This run uses the IHP SG13G2 PDK with a modified .lib file. The gates' delay, capacitance and power values were changed, so the results differ from those of the original IHP SG13G2. The other PDK files (.lef, .gds, wire RC) are unchanged.

--- src/rtl/sequential_divider.sv ---
// Multi-cycle restoring divider: one quotient bit per clock, start/done handshake.
// Unsigned WIDTH-bit dividend/divisor; divide-by-zero answers in one cycle.
module sequential_divider #(
    parameter int WIDTH = 4
) (
    input  logic             clk,
    input  logic             reset,
    input  logic             start,
    input  logic [WIDTH-1:0] A,
    input  logic [WIDTH-1:0] B,
    output logic [WIDTH-1:0] quotient,
    output logic [WIDTH-1:0] remainder,
    output logic             busy,
    output logic             done,
    output logic             div_by_zero
);

    localparam int CW = (WIDTH > 1) ? $clog2(WIDTH) : 1;
    localparam logic [CW-1:0] LAST = CW'(WIDTH - 1);

    typedef enum logic {IDLE, CALC} state_t;

    state_t           state, state_n;
    logic [WIDTH:0]   rem_q, rem_n;
    logic [WIDTH-1:0] quo_q, quo_n;
    logic [WIDTH-1:0] div_q, div_n;
    logic [CW-1:0]    cnt_q, cnt_n;
    logic [WIDTH-1:0] quotient_n, remainder_n;
    logic             busy_n, done_n, dbz_n;

    logic [WIDTH:0]   shifted, trial;
    logic [WIDTH-1:0] quo_step;
    logic             fits;

    // Partial remainder is WIDTH+1 bits, so the trial difference's MSB is its sign.
    always_comb begin
        shifted  = {rem_q[WIDTH-1:0], quo_q[WIDTH-1]};
        trial    = shifted - {1'b0, div_q};
        fits     = ~trial[WIDTH];
        quo_step = {quo_q[WIDTH-2:0], fits};
    end

    always_comb begin
        state_n     = state;
        rem_n       = rem_q;
        quo_n       = quo_q;
        div_n       = div_q;
        cnt_n       = cnt_q;
        quotient_n  = quotient;
        remainder_n = remainder;
        busy_n      = busy;
        done_n      = 1'b0;
        dbz_n       = div_by_zero;
        case (state)
            IDLE: begin
                if (start) begin
                    if (B != '0) begin
                        quo_n   = A;
                        div_n   = B;
                        rem_n   = '0;
                        cnt_n   = '0;
                        busy_n  = 1'b1;
                        dbz_n   = 1'b0;
                        state_n = CALC;
                    end else begin
                        quotient_n  = '1;
                        remainder_n = A;
                        dbz_n       = 1'b1;
                        done_n      = 1'b1;
                    end
                end
            end
            CALC: begin
                rem_n = fits ? trial : shifted;
                quo_n = quo_step;
                cnt_n = cnt_q + 1'b1;
                if (cnt_q == LAST) begin
                    quotient_n  = quo_step;
                    remainder_n = fits ? trial[WIDTH-1:0] : shifted[WIDTH-1:0];
                    done_n      = 1'b1;
                    busy_n      = 1'b0;
                    state_n     = IDLE;
                end
            end
            default: state_n = IDLE;
        endcase
    end

    always_ff @(posedge clk or posedge reset) begin
        if (reset) begin
            state       <= IDLE;
            rem_q       <= '0;
            quo_q       <= '0;
            div_q       <= '0;
            cnt_q       <= '0;
            quotient    <= '0;
            remainder   <= '0;
            busy        <= 1'b0;
            done        <= 1'b0;
            div_by_zero <= 1'b0;
        end else begin
            state       <= state_n;
            rem_q       <= rem_n;
            quo_q       <= quo_n;
            div_q       <= div_n;
            cnt_q       <= cnt_n;
            quotient    <= quotient_n;
            remainder   <= remainder_n;
            busy        <= busy_n;
            done        <= done_n;
            div_by_zero <= dbz_n;
        end
    end

endmodule

--- config.mk ---
export PLATFORM = ihp-sg13g2
export DESIGN_NAME = sequential_divider
export DESIGN_NICKNAME = d
export VERILOG_FILES = /design/src/rtl/sequential_divider.sv
export SDC_FILE = /design/constraint.sdc
export NUM_CORES = 1
export LEC_CHECK = 0
export BUFFER_PORTS_ARGS = -buffer_cell sg13g2_buf_2
export CAP_MARGIN = 20
export CORE_MARGIN = 18
export CORE_UTILIZATION = 55
export CTS_BUF_LIST = sg13g2_buf_4
export DETAILED_ROUTE_END_ITERATION = 7
export LIB_FILES = /design/modified/sg13g2_stdcell_typ_1p20V_25C.lib
export PLACE_DENSITY = 0.85
export SKIP_CTS_REPAIR_TIMING = 1
export SLEW_MARGIN = 20
export SYNTH_ARGS = -nofsm -noshare
export SYNTH_HDL_FRONTEND = slang
export SYNTH_SLANG_ARGS = --single-unit
--- constraint.sdc ---
create_clock -name clk -period 2.75 [get_ports clk]
set_input_delay 0.825 -clock clk [delete_from_list [all_inputs] [get_ports clk]]
set_output_delay 0.825 -clock clk [all_outputs]
set_load 0.03 [all_outputs]
--- ihp-sg13g2_excerpts/config.mk ---
# Some lines of ihp-sg13g2/config.mk
# The design's config.mk overrides what is set with ?=.
export DONT_USE_CELLS += \
sg13g2_lgcp_1 \
sg13g2_sighold \
sg13g2_slgcp_1 \
sg13g2_dfrbp_2
export IO_PLACER_V ?= Metal2
export IO_PLACER_H ?= Metal3
export CORE_MARGIN ?= 17.5
export PLACE_DENSITY ?= 0.65
export MIN_ROUTING_LAYER    ?= Metal2
export MAX_ROUTING_LAYER    ?= Metal5
--- ihp-sg13g2_excerpts/tech.lef ---
# Some lines of ihp-sg13g2/lef/sg13g2_tech.lef
LAYER Metal1
  TYPE ROUTING ;
  DIRECTION HORIZONTAL ;
  PITCH 0.42 ;
  WIDTH 0.16 ;
END Metal1
LAYER Metal2
  TYPE ROUTING ;
  DIRECTION VERTICAL ;
  PITCH 0.48 ;
  WIDTH 0.20 ;
END Metal2
LAYER Metal3
  TYPE ROUTING ;
  DIRECTION HORIZONTAL ;
  PITCH 0.42 ;
  WIDTH 0.20 ;
END Metal3
LAYER Metal4
  TYPE ROUTING ;
  DIRECTION VERTICAL ;
  PITCH 0.48 ;
  WIDTH 0.20 ;
END Metal4
LAYER Metal5
  TYPE ROUTING ;
  DIRECTION HORIZONTAL ;
  PITCH 0.42 ;
  WIDTH 0.20 ;
END Metal5
# Some lines of ihp-sg13g2/lef/sg13g2_stdcell.lef
SITE CoreSite
  CLASS CORE ;
  SIZE 0.48 BY 3.78 ;
END CoreSite
--- ihp-sg13g2_excerpts/setRC.tcl ---
# Some lines of ihp-sg13g2/setRC.tcl
# kohm/um and pF/um, for estimates until the routed wires are extracted.
set_layer_rc -layer Metal2 -resistance 2.53519E-03 -capacitance 1.69121E-04
set_layer_rc -layer Metal3 -resistance 1.54329E-03 -capacitance 1.82832E-04
set_layer_rc -layer Metal4 -resistance 6.31424E-04 -capacitance 1.66454E-04
set_layer_rc -layer Metal5 -resistance 6.84051E-04 -capacitance 8.57431E-05
set_wire_rc -signal -resistance 2.07259E-03 -capacitance 1.73072E-04
set_wire_rc -clock -resistance 2.48603E-03 -capacitance 1.44812E-04
--- ihp-sg13g2_excerpts/modified/cells.lib ---
/* modified .lib (not the original values) */
/* Excerpt of the modified library that the flow read. It holds, for a selection of cell families,
   the type with the most total area after synthesis of the first run. It also covers part of the
   worst setup path after layout of the first run. Some of that path's arcs have their delay table,
   with only the index points near the path's slews and loads. Of an arc's conditions, only those
   that set its delay on the path are kept. Further tables are examples, with their first few index
   points only. Everything else is left out. */
/* /design/modified/sg13g2_stdcell_typ_1p20V_25C.lib (modified) */
library (sg13g2_stdcell_typ_1p20V_25C) {
  delay_model : table_lookup;
  capacitive_load_unit (1,pf);
  leakage_power_unit : "1pW";
  time_unit : "1ns";
  voltage_unit : "1V";
  nom_voltage : 1.2;
  power_lut_template (POWER_7x7ds1) {
    variable_1 : input_transition_time;
    variable_2 : total_output_net_capacitance;
  }
  lu_table_template (TIMING_DELAY_7x7ds1) {
    variable_1 : input_net_transition;
    variable_2 : total_output_net_capacitance;
  }
  power_lut_template (passive_POWER_7x1ds1) {
    variable_1 : input_transition_time;
  }
  cell (sg13g2_a21oi_1) {
    area : 9.072;
    cell_leakage_power : 59.528;
    pin (Y) {
      direction : "output";
      function : "!((A1*A2)+B1)";
      timing () {
        related_pin : "B1";
        timing_sense : negative_unate;
        timing_type : combinational;
        when : "(A1 * !A2)";
        cell_rise (TIMING_DELAY_7x7ds1) {
          index_1 ("0.0186, 0.0966, 0.174");
          index_2 ("0.001, 0.0234");
          values ( \
            "0.0415967, 0.167209", \
            "0.0671857, 0.200332", \
            "0.082779, 0.23192" \
          );
        }
      }
    }
    pin (A1) {
      direction : "input";
      capacitance : 0.00262211;
    }
    pin (A2) {
      direction : "input";
      capacitance : 0.00265306;
    }
    pin (B1) {
      direction : "input";
      capacitance : 0.00250411;
    }
  }
  cell (sg13g2_a22oi_1) {
    area : 10.8486;
    pin (Y) {
      direction : "output";
      function : "!((A1*A2)+(B1*B2))";
      timing () {
        related_pin : "B2";
        timing_sense : negative_unate;
        timing_type : combinational;
        when : "(A1 * !A2)";
        cell_fall (TIMING_DELAY_7x7ds1) {
          index_1 ("0.0186, 0.0966, 0.174");
          index_2 ("0.001, 0.0234, 0.039");
          values ( \
            "0.0325265, 0.120798, 0.180985", \
            "0.0562593, 0.160194, 0.221032", \
            "0.0697281, 0.194135, 0.258826" \
          );
        }
      }
    }
    pin (A1) {
      direction : "input";
      capacitance : 0.00270014;
    }
    pin (A2) {
      direction : "input";
      capacitance : 0.00269325;
    }
    pin (B1) {
      direction : "input";
      capacitance : 0.00264295;
    }
    pin (B2) {
      direction : "input";
      capacitance : 0.00262339;
    }
  }
  cell (sg13g2_and3_1) {
    area : 12.7008;
    cell_leakage_power : 76.2642;
    pin (X) {
      direction : "output";
      function : "(A*B*C)";
      timing () {
        related_pin : "A";
        timing_sense : positive_unate;
        timing_type : combinational;
        cell_rise (TIMING_DELAY_7x7ds1) {
          index_1 ("0.0186, 0.0966");
          index_2 ("0.001, 0.0234, 0.039");
          values ( \
            "0.0638293, 0.117511, 0.148724", \
            "0.086407, 0.140451, 0.171869" \
          );
        }
      }
    }
    pin (A) {
      direction : "input";
      capacitance : 0.00180036;
    }
    pin (B) {
      direction : "input";
      capacitance : 0.00178523;
    }
    pin (C) {
      direction : "input";
      capacitance : 0.00179096;
    }
  }
  cell (sg13g2_buf_2) {
    area : 9.072;
    pin (X) {
      direction : "output";
      function : "A";
      timing () {
        related_pin : "A";
        timing_sense : positive_unate;
        timing_type : combinational;
        cell_fall (TIMING_DELAY_7x7ds1) {
          index_1 ("0.0186, 0.0966");
          index_2 ("0.001, 0.0468");
          values ( \
            "0.0647106, 0.129922", \
            "0.103168, 0.169758" \
          );
        }
      }
    }
    pin (A) {
      direction : "input";
      capacitance : 0.00209541;
    }
  }
  cell (sg13g2_buf_4) {
    area : 14.5152;
    cell_leakage_power : 300.245;
    pin (X) {
      direction : "output";
      function : "A";
    }
    pin (A) {
      direction : "input";
      capacitance : 0.00296172;
    }
  }
  cell (sg13g2_dfrbpq_1) {
    area : 48.9888;
    cell_leakage_power : 260.363;
    pin (Q) {
      direction : "output";
      function : "IQ";
      timing () {
        related_pin : "CLK";
        timing_sense : non_unate;
        timing_type : rising_edge;
        cell_rise (TIMING_DELAY_7x7ds1) {
          index_1 ("0.0186, 0.0966, 0.174");
          index_2 ("0.001, 0.0234");
          values ( \
            "0.0890978, 0.126287", \
            "0.110513, 0.14803", \
            "0.125145, 0.162593" \
          );
        }
      }
    }
    pin (CLK) {
      direction : "input";
      capacitance : 0.00274198;
      internal_power () {
        rise_power (passive_POWER_7x1ds1) {
          index_1 ("0.0186, 0.0966, 0.174");
          values ( \
            "0.0185586, 0.0179096, 0.017954" \
          );
        }
      }
    }
    pin (D) {
      direction : "input";
      capacitance : 0.00140542;
    }
    pin (RESET_B) {
      direction : "input";
      capacitance : 0.00503579;
    }
    ff (IQ,IQN) {
      clear : "RESET_B'";
      clocked_on : "CLK";
      next_state : "D";
    }
  }
  cell (sg13g2_inv_1) {
    area : 5.4432;
    cell_leakage_power : 45.9923;
    pin (Y) {
      direction : "output";
      function : "!(A)";
      timing () {
        related_pin : "A";
        timing_sense : negative_unate;
        timing_type : combinational;
        cell_rise (TIMING_DELAY_7x7ds1) {
          index_1 ("0.0186, 0.0966");
          index_2 ("0.001, 0.0234");
          values ( \
            "0.0148066, 0.0611258", \
            "0.02868, 0.0917129" \
          );
        }
      }
    }
    pin (A) {
      direction : "input";
      capacitance : 0.00243733;
    }
  }
  cell (sg13g2_mux2_1) {
    area : 18.144;
    cell_leakage_power : 162.584;
    pin (X) {
      direction : "output";
      function : "(!S*A0)+(S*A1)";
      timing () {
        related_pin : "A0";
        timing_sense : positive_unate;
        timing_type : combinational;
        cell_rise (TIMING_DELAY_7x7ds1) {
          index_1 ("0.0186, 0.0966, 0.174");
          index_2 ("0.001, 0.0234");
          values ( \
            "0.0754296, 0.142855", \
            "0.109336, 0.177079", \
            "0.13241, 0.201005" \
          );
        }
      }
      internal_power () {
        related_pin : "S";
        rise_power (POWER_7x7ds1) {
          index_1 ("0.0186, 0.0966, 0.174");
          index_2 ("0.001, 0.0234, 0.039");
          values ( \
            "0.0107106, 0.0111597, 0.0111921", \
            "0.0106028, 0.0110291, 0.0110981", \
            "0.010566, 0.0109088, 0.0109815" \
          );
        }
      }
    }
    pin (A0) {
      direction : "input";
      capacitance : 0.00197419;
    }
    pin (A1) {
      direction : "input";
      capacitance : 0.00204807;
    }
    pin (S) {
      direction : "input";
      capacitance : 0.00358572;
    }
  }
  cell (sg13g2_nand2_1) {
    area : 7.2576;
    cell_leakage_power : 73.9335;
    pin (Y) {
      direction : "output";
      function : "!(A*B)";
      timing () {
        related_pin : "A";
        timing_sense : negative_unate;
        timing_type : combinational;
        cell_rise (TIMING_DELAY_7x7ds1) {
          index_1 ("0.0186, 0.0966");
          index_2 ("0.001, 0.0234, 0.039");
          values ( \
            "0.0215821, 0.0825173, 0.123591", \
            "0.0415203, 0.123037, 0.165576" \
          );
        }
      }
    }
    pin (A) {
      direction : "input";
      capacitance : 0.00251076;
    }
    pin (B) {
      direction : "input";
      capacitance : 0.00259096;
    }
  }
  cell (sg13g2_nor2_1) {
    area : 7.2576;
    cell_leakage_power : 88.7281;
    pin (Y) {
      direction : "output";
      function : "!(A+B)";
      timing () {
        related_pin : "B";
        timing_sense : negative_unate;
        timing_type : combinational;
        cell_rise (TIMING_DELAY_7x7ds1) {
          index_1 ("0.0186, 0.0966");
          index_2 ("0.0234, 0.039");
          values ( \
            "0.129271, 0.198642", \
            "0.156455, 0.225903" \
          );
        }
        cell_fall (TIMING_DELAY_7x7ds1) {
          index_1 ("0.174, 0.3294");
          index_2 ("0.0234, 0.039");
          values ( \
            "0.118701, 0.152605", \
            "0.15828, 0.201976" \
          );
        }
      }
    }
    pin (A) {
      direction : "input";
      capacitance : 0.00279743;
    }
    pin (B) {
      direction : "input";
      capacitance : 0.00268554;
    }
  }
  cell (sg13g2_o21ai_1) {
    area : 9.072;
    cell_leakage_power : 103.845;
    pin (Y) {
      direction : "output";
      function : "!((A1+A2)*B1)";
      timing () {
        related_pin : "A1";
        timing_sense : negative_unate;
        timing_type : combinational;
        cell_rise (TIMING_DELAY_7x7ds1) {
          index_1 ("0.0186, 0.0966, 0.174");
          index_2 ("0.001, 0.0234, 0.039");
          values ( \
            "0.0427786, 0.143121, 0.21183", \
            "0.0610229, 0.16386, 0.23275", \
            "0.0728858, 0.18161, 0.250751" \
          );
        }
      }
      internal_power () {
        related_pin : "B1";
        rise_power (POWER_7x7ds1) {
          index_1 ("0.0186, 0.0966, 0.174");
          index_2 ("0.001, 0.0234, 0.039");
          values ( \
            "0.00248564, 0.00323941, 0.00322822", \
            "0.00226054, 0.00289299, 0.00295019", \
            "0.00247817, 0.00268068, 0.00288081" \
          );
        }
      }
    }
    pin (A1) {
      direction : "input";
      capacitance : 0.00279839;
    }
    pin (A2) {
      direction : "input";
      capacitance : 0.0027727;
    }
    pin (B1) {
      direction : "input";
      capacitance : 0.00266399;
    }
  }
  cell (sg13g2_or4_1) {
    area : 14.5152;
    cell_leakage_power : 78.1887;
    pin (X) {
      direction : "output";
      function : "(A+B+C+D)";
      timing () {
        related_pin : "A";
        timing_sense : positive_unate;
        timing_type : combinational;
        cell_fall (TIMING_DELAY_7x7ds1) {
          index_1 ("0.0186, 0.0966");
          index_2 ("0.001, 0.0234");
          values ( \
            "0.130427, 0.191304", \
            "0.148757, 0.209619" \
          );
        }
      }
    }
    pin (A) {
      direction : "input";
      capacitance : 0.00181149;
    }
    pin (B) {
      direction : "input";
      capacitance : 0.001748;
    }
    pin (C) {
      direction : "input";
      capacitance : 0.00172507;
    }
    pin (D) {
      direction : "input";
      capacitance : 0.0016676;
    }
  }
  cell (sg13g2_xnor2_1) {
    area : 14.5152;
    cell_leakage_power : 223.982;
    pin (Y) {
      direction : "output";
      function : "!(A^B)";
      timing () {
        related_pin : "A";
        timing_sense : non_unate;
        timing_type : combinational;
        cell_rise (TIMING_DELAY_7x7ds1) {
          index_1 ("0.0186, 0.0966");
          index_2 ("0.001, 0.0234");
          values ( \
            "0.041341, 0.141675", \
            "0.0622727, 0.166123" \
          );
        }
      }
    }
    pin (A) {
      direction : "input";
      capacitance : 0.00387904;
    }
    pin (B) {
      direction : "input";
      capacitance : 0.00351093;
    }
  }
}
Results with the modified .lib:
Yosys cells after proc, flatten, opt, wreduce, memory -nomap -nowiden
Index checks and enable logic that the tools add are counted.
{ "classes": {"mux": 31, "n_addsub": 2, "reduce_logical": 6, "eq_ne": 5, "bitwise": 2} }
{ "ops": {"columns": ["op", "n"], "rows": [
  ["two-way mux 4 bit", 12],
  ["case mux 4 bit (2 select lines)", 4],
  ["two-way mux 1 bit", 9],
  ["AND reduction 3 bit", 3],
  ["!= test 2 bit (second input constant)", 3],
  ["case mux 1 bit (2 select lines)", 3],
  ["subtractor 5 x 4 -> 5 bit", 1],
  ["two-way mux 2 bit", 2],
  ["case mux 2 bit (2 select lines)", 1],
  ["AND reduction 2 bit", 2],
  ["nonzero test 4 bit", 1],
  ["adder 2 x 1 -> 2 bit (second input constant)", 1],
  ["equality test 2 bit (second input constant)", 1],
  ["!= test 2 x 1 -> 1 bit (second input constant)", 1],
  ["inverter 1 bit", 2]
]} }
{ "totals": {"word_cells": 56, "input_bits": 11, "ff_bits": 26} }

Depth between registers and ports, before layout
Gate-level depths: netlist of the first run.
{ "logic_depth": {"ltp_word": 4, "mapped_depth": 7} }

Worst setup path before layout of the first run
OpenSTA, ideal clock, no wires.
{ "synth_timing": {"path_kind": "input -> register", "start": "input B[0]", "end": "register quo_q[3]", "n_path_buf": 1, "path_stages": 6, "required_time_ns": 2.678, "path_slack_ns": 1.316, "setup_time_ns": 0.072, "arrival_ns": 1.362, "cell_sequence": "or4_1 -> buf_1 -> nand2_1 -> mux2_1 -> nor2_1 -> a21oi_1"} }
{ "synth_between": {"elab_chain_cells": 3} }
{ "synth_rtl": {"columns": ["item", "line", "source"], "rows": [
  ["from (decl)", "10", "input logic [WIDTH-1:0] B,"],
  ["nonzero test 4 bit", "57", "if (B != '0) begin"],
  ["!= test 2 bit (no line)", null, null],
  ["AND reduction 2 bit (no line)", null, null],
  ["to (signal assigned)", "104", "quo_q <= quo_n;"],
  ["to (decl)", "25", "logic [WIDTH-1:0] quo_q, quo_n;"]
]} }
Every way passes these cells.
A chain may end at the register's enable or synchronous reset.

Worst setup path after layout of the first run
{ "layout_timing": {"start": "input B[0]", "end": "register remainder[1]"} }
{ "layout_between": {"elab_chain_cells": 3} }
{ "layout_rtl": {"columns": ["item", "line", "source"], "rows": [
  ["nonzero test 4 bit", "57", null],
  ["!= test 2 bit (no line)", null, null],
  ["AND reduction 3 bit (no line)", null, null],
  ["to (signal assigned)", "108", "remainder <= remainder_n;"],
  ["to (decl)", "12", "output logic [WIDTH-1:0] remainder,"]
]} }
Every way passes these cells.

The excerpt's cells in the synthesized netlist of the first run
{ "synth_cell_usage": {"columns": ["lib_cell", "n", "total_area_um2"], "rows": [
  ["dfrbpq_1", 26, 1273.7],
  ["mux2_1", 8, 145.2],
  ["o21ai_1", 15, 136.1],
  ["nor2_1", 15, 108.9],
  ["a21oi_1", 11, 99.8],
  ["xnor2_1", 6, 87.1],
  ["inv_1", 15, 81.6],
  ["nand2_1", 9, 65.3],
  ["a22oi_1", 4, 43.4],
  ["and3_1", 3, 38.1],
  ["buf_4", 2, 29.0],
  ["or4_1", 1, 14.5],
  ["buf_2", 1, 9.1],
  ["types not in the excerpt (13)", 32, 346.6],
  ["all cells", 148, 2478.3]
]} }

Worst setup path after layout of the first run, arc by arc
Loads are pin plus wire capacitance. Wire resistance can move a delay away from a plain table lookup.
{ "layout_path_start": {"path_kind": "input -> register", "port_arrival_ns": 0.8250} }
{ "layout_arcs": {"columns": ["lib_cell", "pins", "edges", "input_wire_delay_ns", "input_slew_ns", "fanout", "output_load_pF", "arc_delay_ns", "t_out_ns"], "rows": [
  ["buf_2", "A -> X", "fall -> fall", 0.0001, 0.0002, 2, 0.0069, 0.0639, 0.8890],
  ["or4_1", "A -> X", "fall -> fall", 0.0001, 0.0245, 5, 0.0197, 0.1824, 1.0714],
  ["nor2_1", "B -> Y", "fall -> rise", 0.0004, 0.0694, 7, 0.0320, 0.1850, 1.2568],
  ["nor2_1", "B -> Y", "rise -> fall", 0.0006, 0.2110, 7, 0.0239, 0.1291, 1.3866],
  ["a21oi_1", "B1 -> Y", "fall -> rise", 0.0002, 0.0897, 1, 0.0038, 0.0817, 1.4685],
  ["a22oi_1", "B2 -> Y", "rise -> fall", 0.0000, 0.0644, 1, 0.0026, 0.0534, 1.5219]
]} }
{ "layout_capture": {"arrival_ns": 1.5219, "required_time_ns": 2.8845, "path_slack_ns": 1.3626} }

Results with the modified .lib:
==> summary.txt, run 1 <==
Outcome
  • Outcome: finished clean

STA
  • Part of the cycle the worst path needs: 50.5%
  • RSZ-0062 raised after global routing: false
  • F_max: 721 MHz
  • Maximum clock skew at final layout: 0.00204 ns
  • Number of max-fanout violations in the final report: 0
  • Count of endpoints failing hold in the final timing report: 0
  • Worst hold slack after final layout: 0.172 ns
  • Final TNS setup: 0 ns
  • Number of max-slew violations in the final report: 0
  • Worst-case setup margin in the final layout: 1.36 ns
  • Final period demand of the worst path: 1.39 ns
  • Worst Tran Pin Value: 0.334 ns
  • Number of setup violations in the final report: 0
  • Max-Slew Margin vs Limit: 86.7%

Placement
  • DPL Wire Length: 3.43 mm
  • Count of buffers inserted at the top-level ports: 21
  • Placement-stage worst setup slack: 1.15 ns
  • # placed instances: 171
  • GPL Wtd Cong: 0.476

Drt
  • Drt drc: 0
  • First-pass iteration count of the detailed router: 4
  • DRT iter0 DRCs: 78
  • Post-detailed-routing wire length: 4.31 mm
  • Number of vias per cell after detailed routing: 6.54
  • Routed wirelength normalized by instance count: 24.2 µm
  • Via count: 1164
  • Count of antenna-violating nets left after detailed routing: 0

Global route
  • Number of global-route vias before repair: 1139
  • Overflow left after global routing: 0
  • Global-route total usage across every layer: 6.16%
  • Initial antenna violation count: 0
  • Global-route wire length before repair: 7.20 mm
  • Pin count of the biggest net entering global routing: 9

Cells and area
  • Count of nets after finishing: 189
  • Layout cell share with drive strength beyond 1: 17.4%
  • Antenna diode instance count: 0
  • Area delta synth->final: 11.7%
  • Core Util, Final: 64.6%
  • Fin cells: 178

Setup path
  • Type of destination of the critical path: flip-flop
  • Critical Path RT: 2.88 ns
  • Crit Path Max Fanout: 7
  • Source of the worst register-to-register timing path: rem_q[0]
  • Worst reg2reg endpoint: rem_q[1]
  • Kind of start point of the critical path: input port
  • Slack of the worst reg-to-reg path: 1.67 ns
  • Count of cells along the worst register-to-register path: 7
  • Class of the most critical setup path: in -> reg
  • Crit path DAT: 1.52 ns

Floorplan
  • Horizontal die dimension: 103 µm
  • Tap Count: 0
  • Total number of placement rows: 17
  • Die boundary height: 103 µm
  • Placeable core area: 4290 µm²
  • Starting utilization of the core area: 57.8%
  • Area enclosed by the die boundary: 10600 µm²
  • Number of I/O pins: 22

Synth
  • Count of mapped cells out of synthesis: 148
  • Post-synthesis average cell area: 16.7 µm²
  • Sequential share of the synthesized area: 51.4%
  • Post-synthesis cell type count: 26
  • Top_reg_cell synth: sg13g2_dfrbpq_1
  • Post-synthesis cell area: 2480 µm²
  • Flip-flop and latch count after synthesis: 26
  • Synth Net Count: 159
  • Number of warning messages in the yosys log: 1

CTS
  • TritonCTS Buffers: 5
  • H-Tree Level Count: 2
  • Clock sink count: 26
  • Clock Tree Root: sg13g2_buf_4
  • CTS tree: done
  • Largest buffer count on any clock path: 2
  • Clock-pin slew on the worst setup and hold paths: 0.05 ns
  • Later-pin clock latency in the skew report: 0.20 ns

Power
  • Maximum vdd ir drop: 0.00819 V
  • Power density normalized to cell area: 841 nW/µm²
  • Leakage power: 78.8 nW

Min path
  • Number of cells on the worst hold path: 2
  • Worst hold path type: reg -> reg
  • Hold wc startpoint: remainder[3]
  • Worst Hold Path EP: remainder[3]

Job
  • Number of max-capacitance violations reported: 0
[cells in the mapped netlist, types with 2 or more instances]
cell / count / area (µm²)
sg13g2_nor2b_1: 4 / 36.3
sg13g2_and3_1: 3 / 38.1
sg13g2_a221oi_1: 5 / 72.6
sg13g2_nor3_1: 4 / 36.3
sg13g2_buf_4: 2 / 29.0
sg13g2_xnor2_1: 6 / 87.1
sg13g2_nand3_1: 5 / 45.4
sg13g2_a21o_1: 2 / 25.4
sg13g2_buf_1: 3 / 21.8
sg13g2_nand2_1: 9 / 65.3
sg13g2_a21oi_1: 11 / 99.8
sg13g2_mux2_1: 8 / 145
sg13g2_dfrbpq_1: 26 / 1270
sg13g2_inv_1: 15 / 81.6
sg13g2_o21ai_1: 15 / 136
sg13g2_a22oi_1: 4 / 43.4
sg13g2_nor2_1: 15 / 109
sg13g2_nand2b_1: 2 / 18.1
sg13g2_and2_1: 2 / 18.1
[through the flow]
step / total power [W] / instance area, µm²
6_report: 0.00233 / 2770
5_1_grt: 0.00244 / 2770
4_1_cts: 0.00233 / 2770
3_5_place_dp: 0.00213 / 2670
3_3_place_gp: 0.00210 / 2670
2_1_floorplan: 0.00195 / 2480
[worst max-delay path, cell delays in order]
cell	delay [ns]
sg13g2_buf_2	0.06
sg13g2_or4_1	0.18
sg13g2_nor2_1	0.18
sg13g2_nor2_1	0.13
sg13g2_a21oi_1	0.08
sg13g2_a22oi_1	0.05
[where the power goes]
part,total [W],internal (W),switching [W]
Combinational,0.000764,0.000415,0.000349
Sequential,0.00136,0.00128,0.0000782
Clock,0.000202,0.000124,0.0000784
Total,0.00233,0.00182,0.000505
[cell usage in the layout, fill, tap and decap left out, types with 3 or more instances in the layout]
master,n
sg13g2_dfrbpq_1,26
sg13g2_buf_2,21
sg13g2_inv_1,15
sg13g2_nor2_1,15
sg13g2_o21ai_1,15
sg13g2_a21oi_1,11
sg13g2_nand2_1,9
sg13g2_mux2_1,8
sg13g2_buf_1,8
sg13g2_buf_4,7
sg13g2_xnor2_1,6
sg13g2_a221oi_1,5
sg13g2_nand3_1,5
sg13g2_nor2b_1,4
sg13g2_nor3_1,4
sg13g2_a22oi_1,4
sg13g2_and3_1,3
[cell type report]
| class | count | area (µm²) |
|---|---|---|
| Clock buffer | 7 | 102 |
| Fill cell | 223 | 1520 |
| Inverter | 15 | 81.6 |
| Multi-Input combinational cell | 101 | 1060 |
| Sequential cell | 26 | 1270 |
| Timing Repair Buffer | 29 | 249 |
[registers in the layout, indices dropped and copies added, names as in the netlist]
name,cells
div_by_zero,1
quo_q,4
done,1
rem_q,4
busy,1
quotient,4
remainder,4
cnt_q,2
div_q,4
state,1
[cell families (layout without fill, tap and decap cells)]
family          Yosys count  in the layout  synth area share (%)
simple gates             47             47                  16.3
compound gates           38             38                  15.8
flops                    26             26                  51.4
buf+inv                  21             51                  5.71
mux                       9              9                  6.66
xor+xnor                  7              7                  4.10
[metal layers]
layer / global-route usage [%] / part of all wire [%] / wire (µm)
Metal2: 17.3 / 55 / 2360
Metal3: 8.52 / 40 / 1730
Metal4: 0 / 5.1 / 220
Metal5: 0 / 0 / 0
[worst max path at each step]
stage          start            to  slack, ns
6_report        B[0]  remainder[1]       1.36
3_5_place_dp    B[0]  remainder[2]       1.15
5_1_grt         B[0]  remainder[2]       1.32
2_1_floorplan   B[0]      quo_q[3]       1.32
3_3_place_gp    B[0]  remainder[2]       1.16
4_1_cts         B[0]  remainder[2]       1.37
(Power assumes the default switching activity.)
==> run 2, diff against run 1 <==
==> constraint.sdc (replaced) <==
create_clock -name clk -period 1.5 [get_ports clk]
set_input_delay 0.45 -clock clk [delete_from_list [all_inputs] [get_ports clk]]
set_output_delay 0.45 -clock clk [all_outputs]
set_load 0.03 [all_outputs]
Results with the modified .lib:
==> run 2 against run 1 <==
Total power is 85% higher. Cell count stayed put. Clock power is 82% higher. Register-to-register slack worse by 1.3 ns. Sequential share of layout area stayed put. Via count is 1.3% higher. Wire length is 7.7% higher. Global-route usage is 0.38 points higher. Critical endpoint is now rem_q[2]. Largest cell class unchanged. Highest routed layer unchanged.
==> summary.txt, run 2 (synthesis gave the netlist of run 1 again) <==
Drt
  • Metal4 Routed Length: 213 µm
  • First-pass iteration count of the detailed router: 5
  • Count of antenna-violating nets left after detailed routing: 0
  • Drt drc: 0
  • Number of vias per cell after detailed routing: 6.62
  • Post-detailed-routing wire length: 4.65 mm
  • Routed wirelength normalized by instance count: 26.1 µm
  • Via count: 1179
  • DRT iter0 DRCs: 85
  • Metal3 wire len: 1.87 mm
  • WL Metal2: 2.57 mm

Placement
  • Count of buffers inserted at the top-level ports: 21
  • GPL Wtd Cong: 0.476
  • DPL Wire Length: 3.79 mm
  • Standard cell area after detailed placement: 2670 µm²

Floorplan
  • Area enclosed by the die boundary: 10600 µm²
  • Total number of placement rows: 17
  • Tap Count: 0
  • Horizontal die dimension: 103 µm
  • Starting utilization of the core area: 57.8%
  • Die boundary height: 103 µm
  • Placeable core area: 4290 µm²
  • Number of I/O pins: 22

Setup path
  • Source of the worst register-to-register timing path: rem_q[0]
  • Count of cells along the worst register-to-register path: 7
  • Critical Path RT: 1.63 ns
  • Crit path DAT: 1.28 ns
  • Type of destination of the critical path: flip-flop
  • Critical path launch point: rem_q[0]
  • Class of the most critical setup path: reg -> reg
  • Kind of start point of the critical path: flip-flop
  • Crit Path Max Fanout: 7

STA
  • Maximum clock skew at final layout: 0.00314 ns
  • Worst hold slack after final layout: 0.177 ns
  • RSZ-0062 raised after global routing: false
  • F_max: 869 MHz
  • Number of setup violations in the final report: 0
  • Max-Slew Margin vs Limit: 87.4%
  • Part of the cycle the worst path needs: 76.7%
  • Final period demand of the worst path: 1.15 ns
  • Number of max-fanout violations in the final report: 0
  • Final TNS setup: 0 ns
  • Number of max-slew violations in the final report: 0
  • Worst Tran Pin Value: 0.317 ns
  • Count of endpoints failing hold in the final timing report: 0

Global route
  • Global-route wire length before repair: 7.57 mm
  • Pin count of the biggest net entering global routing: 9
  • Initial antenna violation count: 0
  • Number of global-route vias before repair: 1168
  • Global-route total usage across every layer: 6.54%
  • Overflow left after global routing: 0

CTS
  • Clock sink count: 26
  • Largest buffer count on any clock path: 2
  • Later-pin clock latency in the skew report: 0.20 ns
  • CTS tree: done
  • TritonCTS Buffers: 5
  • H-Tree Level Count: 2
  • Clock-pin slew on the worst setup and hold paths: 0.05 ns
  • Clock Tree Root: sg13g2_buf_4

Power
  • Combinational share of power: 33.2%
  • Switching power of the nets: 0.000954 W
  • Portion of total power attributed to the clock network: 8.6%
  • Maximum vdd ir drop: 0.00914 V
  • Switching share of power: 22.2%
  • Sequential Power Share: 58.3%
  • Cell-internal power: 0.00334 W
  • Power density normalized to cell area: 1550 nW/µm²
  • Leakage power: 80.2 nW

Job
  • Number of max-capacitance violations reported: 0

Min path
  • Hold wc startpoint: cnt_q[1]
  • Worst hold path type: reg -> reg
  • Number of cells on the worst hold path: 1

Cells and area
  • Area delta synth->final: 11.7%
  • Number of fill cells in the layout: 209
  • Commonest cells after routing, fill and taps aside: 26 x sg13g2_dfrbpq_1, 21 x sg13g2_buf_2, 15 x sg13g2_inv_1, 15 x sg13g2_nor2_1, 15 x sg13g2_o21ai_1
  • Antenna diode instance count: 0
  • Count of nets after finishing: 189
  • Total non-filler cell area in the finished layout: 2770 µm²
  • Core Util, Final: 64.6%
  • Layout cell share with drive strength beyond 1: 17.4%
  • Most frequent standard cell in the layout excluding fill and tap cells: sg13g2_dfrbpq_1

Outcome
  • Outcome: finished clean
-- run 2: stage by stage --
stage          instances  setup WS, ns  power, W
4_1_cts              178         0.375   0.00430
6_report             178         0.349   0.00430
5_1_grt              178         0.235   0.00448
3_3_place_gp         171         0.336   0.00386
2_1_floorplan        148         0.441   0.00358
3_5_place_dp         171         0.260   0.00394
-- run 2: power groups by stage --
stage / Combinational [W] / Sequential [W] / Clock, W
floorplan: 0.000989 / 0.00259 / 0
global placement: 0.00135 / 0.00250 / 0
finish: 0.00142 / 0.00250 / 0.000368
global route: 0.00156 / 0.00253 / 0.000395
CTS: 0.00142 / 0.00250 / 0.000371
detailed placement: 0.00141 / 0.00253 / 0
-- run 2: worst max-delay path, stage by stage (launching register included) --
cell and delay [ns]:
sg13g2_dfrbpq_1 0.14, sg13g2_nand2b_1 0.08, sg13g2_a221oi_1 0.20, sg13g2_o21ai_1 0.07, sg13g2_a21oi_2 0.14, sg13g2_xor2_1 0.12
sg13g2_a221oi_1 0.23, sg13g2_a21oi_1 0.10
-- run 2: final timing paths --
| kind | endpoint | slack [ns] |
|---|---|---|
| worst min register to register | cnt_q[1] | 0.18 |
| worst min-delay path | cnt_q[1] | 0.18 |
| worst max register to register | rem_q[2] | 0.35 |
| worst max-delay path | rem_q[2] | 0.35 |
| max in group asynchronous | cnt_q[1] | 0.77 |
| min in group asynchronous | cnt_q[0] | 0.44 |
-- run 2: layer usage --
| metal | share of wire (%) | up-vias | global-route usage (%) |
|---|---|---|---|
| Metal5 | 0 | - | 0 |
| Metal2 | 55 | 544 | 18.0 |
| Metal1 | - | 588 | - |
| Metal4 | 4.6 | 0 | 0.600 |
| Metal3 | 40 | 47 | 8.93 |
-- run 2: layout make-up --
cell class / count / area (µm²) / area share (%)
Sequential cell: 26 / 1270 / 46.0
Multi-Input combinational cell: 101 / 1060 / 38.4
Clock buffer: 7 / 102 / 3.67
Inverter: 15 / 81.6 / 2.95
Timing Repair Buffer: 29 / 249 / 8.98
==> run 3, diff against run 2 <==
--- a/config.mk
+++ b/config.mk
@@ -5,6 +5,7 @@
 export SDC_FILE = /design/constraint.sdc
 export NUM_CORES = 1
 export LEC_CHECK = 0
+export ABC_AREA = 1
 export BUFFER_PORTS_ARGS = -buffer_cell sg13g2_buf_2
 export CAP_MARGIN = 20
 export CORE_MARGIN = 18
@@ -12,7 +13,7 @@
 export CTS_BUF_LIST = sg13g2_buf_4
 export DETAILED_ROUTE_END_ITERATION = 7
 export LIB_FILES = /design/modified/sg13g2_stdcell_typ_1p20V_25C.lib
-export PLACE_DENSITY = 0.85
+export PLACE_DENSITY = 0.86
 export SKIP_CTS_REPAIR_TIMING = 1
 export SLEW_MARGIN = 20
 export SYNTH_ARGS = -nofsm -noshare
==> constraint.sdc (replaced) <==
create_clock -name clk -period 1.1 [get_ports clk]
set_input_delay 0.33 -clock clk [delete_from_list [all_inputs] [get_ports clk]]
set_output_delay 0.33 -clock clk [all_outputs]
set_load 0.03 [all_outputs]
Results with the modified .lib:
==> run 3 against run 2 <==
Combinational power rose by 32%. Critical path type is now in -> reg. Non-clock buffer count grew 1. Largest cell class unchanged. Via count decreased by 15%. Cell count down 1.1%. Cell area fell by 4.3%. Synthesized cell count fell by 5.4%. Setup slack got worse by 0.081 ns.
==> summary.txt, run 3 <==
Cells and area
  • Total non-filler cell area in the finished layout: 2650 µm²
  • Most frequent standard cell in the layout excluding fill and tap cells: sg13g2_dfrbpq_1
  • Fin cells: 176
  • Multi-input gate area: 893 µm²
  • Commonest cells after routing, fill and taps aside: 26 x sg13g2_dfrbpq_1, 21 x sg13g2_buf_2, 17 x sg13g2_inv_1, 17 x sg13g2_nand2_1, 16 x sg13g2_nor2_1
  • Area delta synth->final: 14.4%
  • Layout cell share with drive strength beyond 1: 24.4%
  • FF+latch area: 1270 µm²
  • Count of nets after finishing: 187
  • Antenna diode instance count: 0
  • Number of fill cells in the layout: 191

Global route
  • Number of global-route vias before repair: 1031
  • Pin count of the biggest net entering global routing: 9
  • Initial antenna violation count: 0
  • Global-route total usage across every layer: 5.50%
  • Global-route wire length before repair: 6.13 mm
  • Overflow left after global routing: 0

Synth
  • Area share of the largest cell type after synthesis: 55.0%
  • Flip-flop and latch count after synthesis: 26
  • Cell types with the highest counts after synthesis: 26 x sg13g2_dfrbpq_1, 17 x sg13g2_inv_1, 17 x sg13g2_nand2_1
  • Top post-synthesis cells by area: sg13g2_dfrbpq_1 55%, sg13g2_o21ai_1 5.5%, sg13g2_nand2_1 5.3%
  • Post-synthesis average cell area: 16.5 µm²
  • Cell accounting for the most synthesized area: sg13g2_dfrbpq_1
  • Top_reg_cell synth: sg13g2_dfrbpq_1
  • Sequential share of the synthesized area: 55.0%
  • Synth Net Count: 151
  • Post-synthesis cell type count: 24
  • Post-synthesis cell area: 2320 µm²
  • Count of mapped cells out of synthesis: 140
  • Most used standard cell by instance count after synthesis: sg13g2_dfrbpq_1
  • Number of warning messages in the yosys log: 1

Power
  • Overall power after layout: 0.00577 W
  • Leakage power: 68.6 nW
  • Power density normalized to cell area: 2180 nW/µm²
  • Maximum vdd ir drop: 0.0208 V

Drt
  • Count of antenna-violating nets left after detailed routing: 0
  • DRT iter0 DRCs: 69
  • First-pass iteration count of the detailed router: 4
  • Via count: 1003
  • Post-detailed-routing wire length: 3.74 mm
  • Routed wirelength normalized by instance count: 21.2 µm
  • WL Metal2: 2.02 mm
  • Number of vias per cell after detailed routing: 5.70
  • Metal3 wire len: 1.58 mm
  • Metal4 Routed Length: 131 µm
  • Top layer in use: Metal4
  • Drt drc: 0

STA
  • F_max: 1200 MHz
  • Final period demand of the worst path: 0.831 ns
  • Part of the cycle the worst path needs: 75.6%
  • Number of max-slew violations in the final report: 0
  • Count of endpoints failing hold in the final timing report: 0
  • Final TNS setup: 0 ns
  • RSZ-0062 raised after global routing: false
  • Max-Slew Margin vs Limit: 92.6%
  • Worst-case setup margin in the final layout: 0.269 ns
  • Number of max-fanout violations in the final report: 0
  • Maximum clock skew at final layout: 0.00295 ns
  • Number of setup violations in the final report: 0
  • Worst Tran Pin Value: 0.186 ns

Floorplan
  • Area enclosed by the die boundary: 10200 µm²
  • Total number of placement rows: 16
  • Placeable core area: 3890 µm²
  • Horizontal die dimension: 101 µm
  • Starting utilization of the core area: 59.5%
  • Number of I/O pins: 22
  • Die boundary height: 101 µm
  • Tap Count: 0

Outcome
  • Outcome: finished clean

Job
  • Number of max-capacitance violations reported: 0

CTS
  • Clock Tree Root: sg13g2_buf_4
  • Later-pin clock latency in the skew report: 0.20 ns
  • TritonCTS Buffers: 5
  • H-Tree Level Count: 2
  • Largest buffer count on any clock path: 2
  • Clock-pin slew on the worst setup and hold paths: 0.05 ns
  • CTS tree: done
  • Clock sink count: 26

Setup path
  • Class of the most critical setup path: in -> reg
  • Critical Path RT: 1.24 ns
  • Crit path DAT: 0.97 ns
  • Kind of start point of the critical path: input port
  • Type of destination of the critical path: flip-flop
  • Crit Path Max Fanout: 8

Min path
  • Worst hold path type: reg -> reg

Placement
  • GPL Wtd Cong: 0.488
  • DPL Wire Length: 3.06 mm
  • # placed instances: 169
  • Standard cell area after detailed placement: 2550 µm²
  • Placement-stage worst setup slack: 0.0653 ns
  • Count of buffers inserted at the top-level ports: 21
## run 3: final timing paths
| path | from | endpoint | slack (ns) | depth (start not counted) |
|---|---|---|---|---|
| max | B[0] | quotient[0] | 0.27 | 7 |
| min | div_q[1] | div_q[1] | 0.18 | 2 |
| max reg2reg | quo_q[3] | remainder[2] | 0.27 | 11 |
| min reg2reg | div_q[1] | div_q[1] | 0.18 | 2 |
| max in group asynchronous | reset | quotient[2] | 0.49 | 3 |
| min in group asynchronous | reset | busy | 0.36 | 2 |
## run 3: routing by layer
| metal | up-vias | global-route usage, % |
|---|---|---|
| Metal1 | 541 | - |
| Metal5 | - | 0 |
| Metal4 | 0 | 0.0940 |
| Metal2 | 433 | 14.7 |
| Metal3 | 29 | 8.08 |
## run 3: logic make-up after synthesis
group	Yosys count	share of synthesized area, %
AOI/OAI and AO/OA	25	11.0
xor gates and xnor gates	7	4.39
buffers and inverters	22	6.43
DFF	26	55.0
muxes	3	2.35
and+or+nand+nor	57	20.8
## run 3: power by group
part	internal [W]	switching, W	total, W
clock	0.000310	0.000191	0.000501
sequential	0.00323	0.000161	0.00339
combinational	0.000997	0.000878	0.00187
total	0.00454	0.00123	0.00577
## run 3: final cells by class
type	count	area share, %
Multi-Input combinational cell	92	33.7
Clock buffer	7	3.84
Timing Repair Buffer	30	9.66
Sequential cell	26	48.1
Inverter	21	4.73
## run 3: worst max-delay path, cell delays in order
cell and delay [ns]:
sg13g2_buf_2 0.06, sg13g2_nor4_1 0.17, sg13g2_inv_1 0.06, sg13g2_nor2_1 0.08, sg13g2_nor2_2 0.07, sg13g2_inv_2 0.04, sg13g2_mux2_1 0.15
## run 3: through the flow
stage / hold slack [ns] / util, %
after global routing: 0.189 / 68.1
after detailed placement: 0.170 / 65.5
after CTS: 0.179 / 68.1
final: 0.181 / 68.1
after global placement: 0.166 / 65.5
after floorplan: 0.159 / -
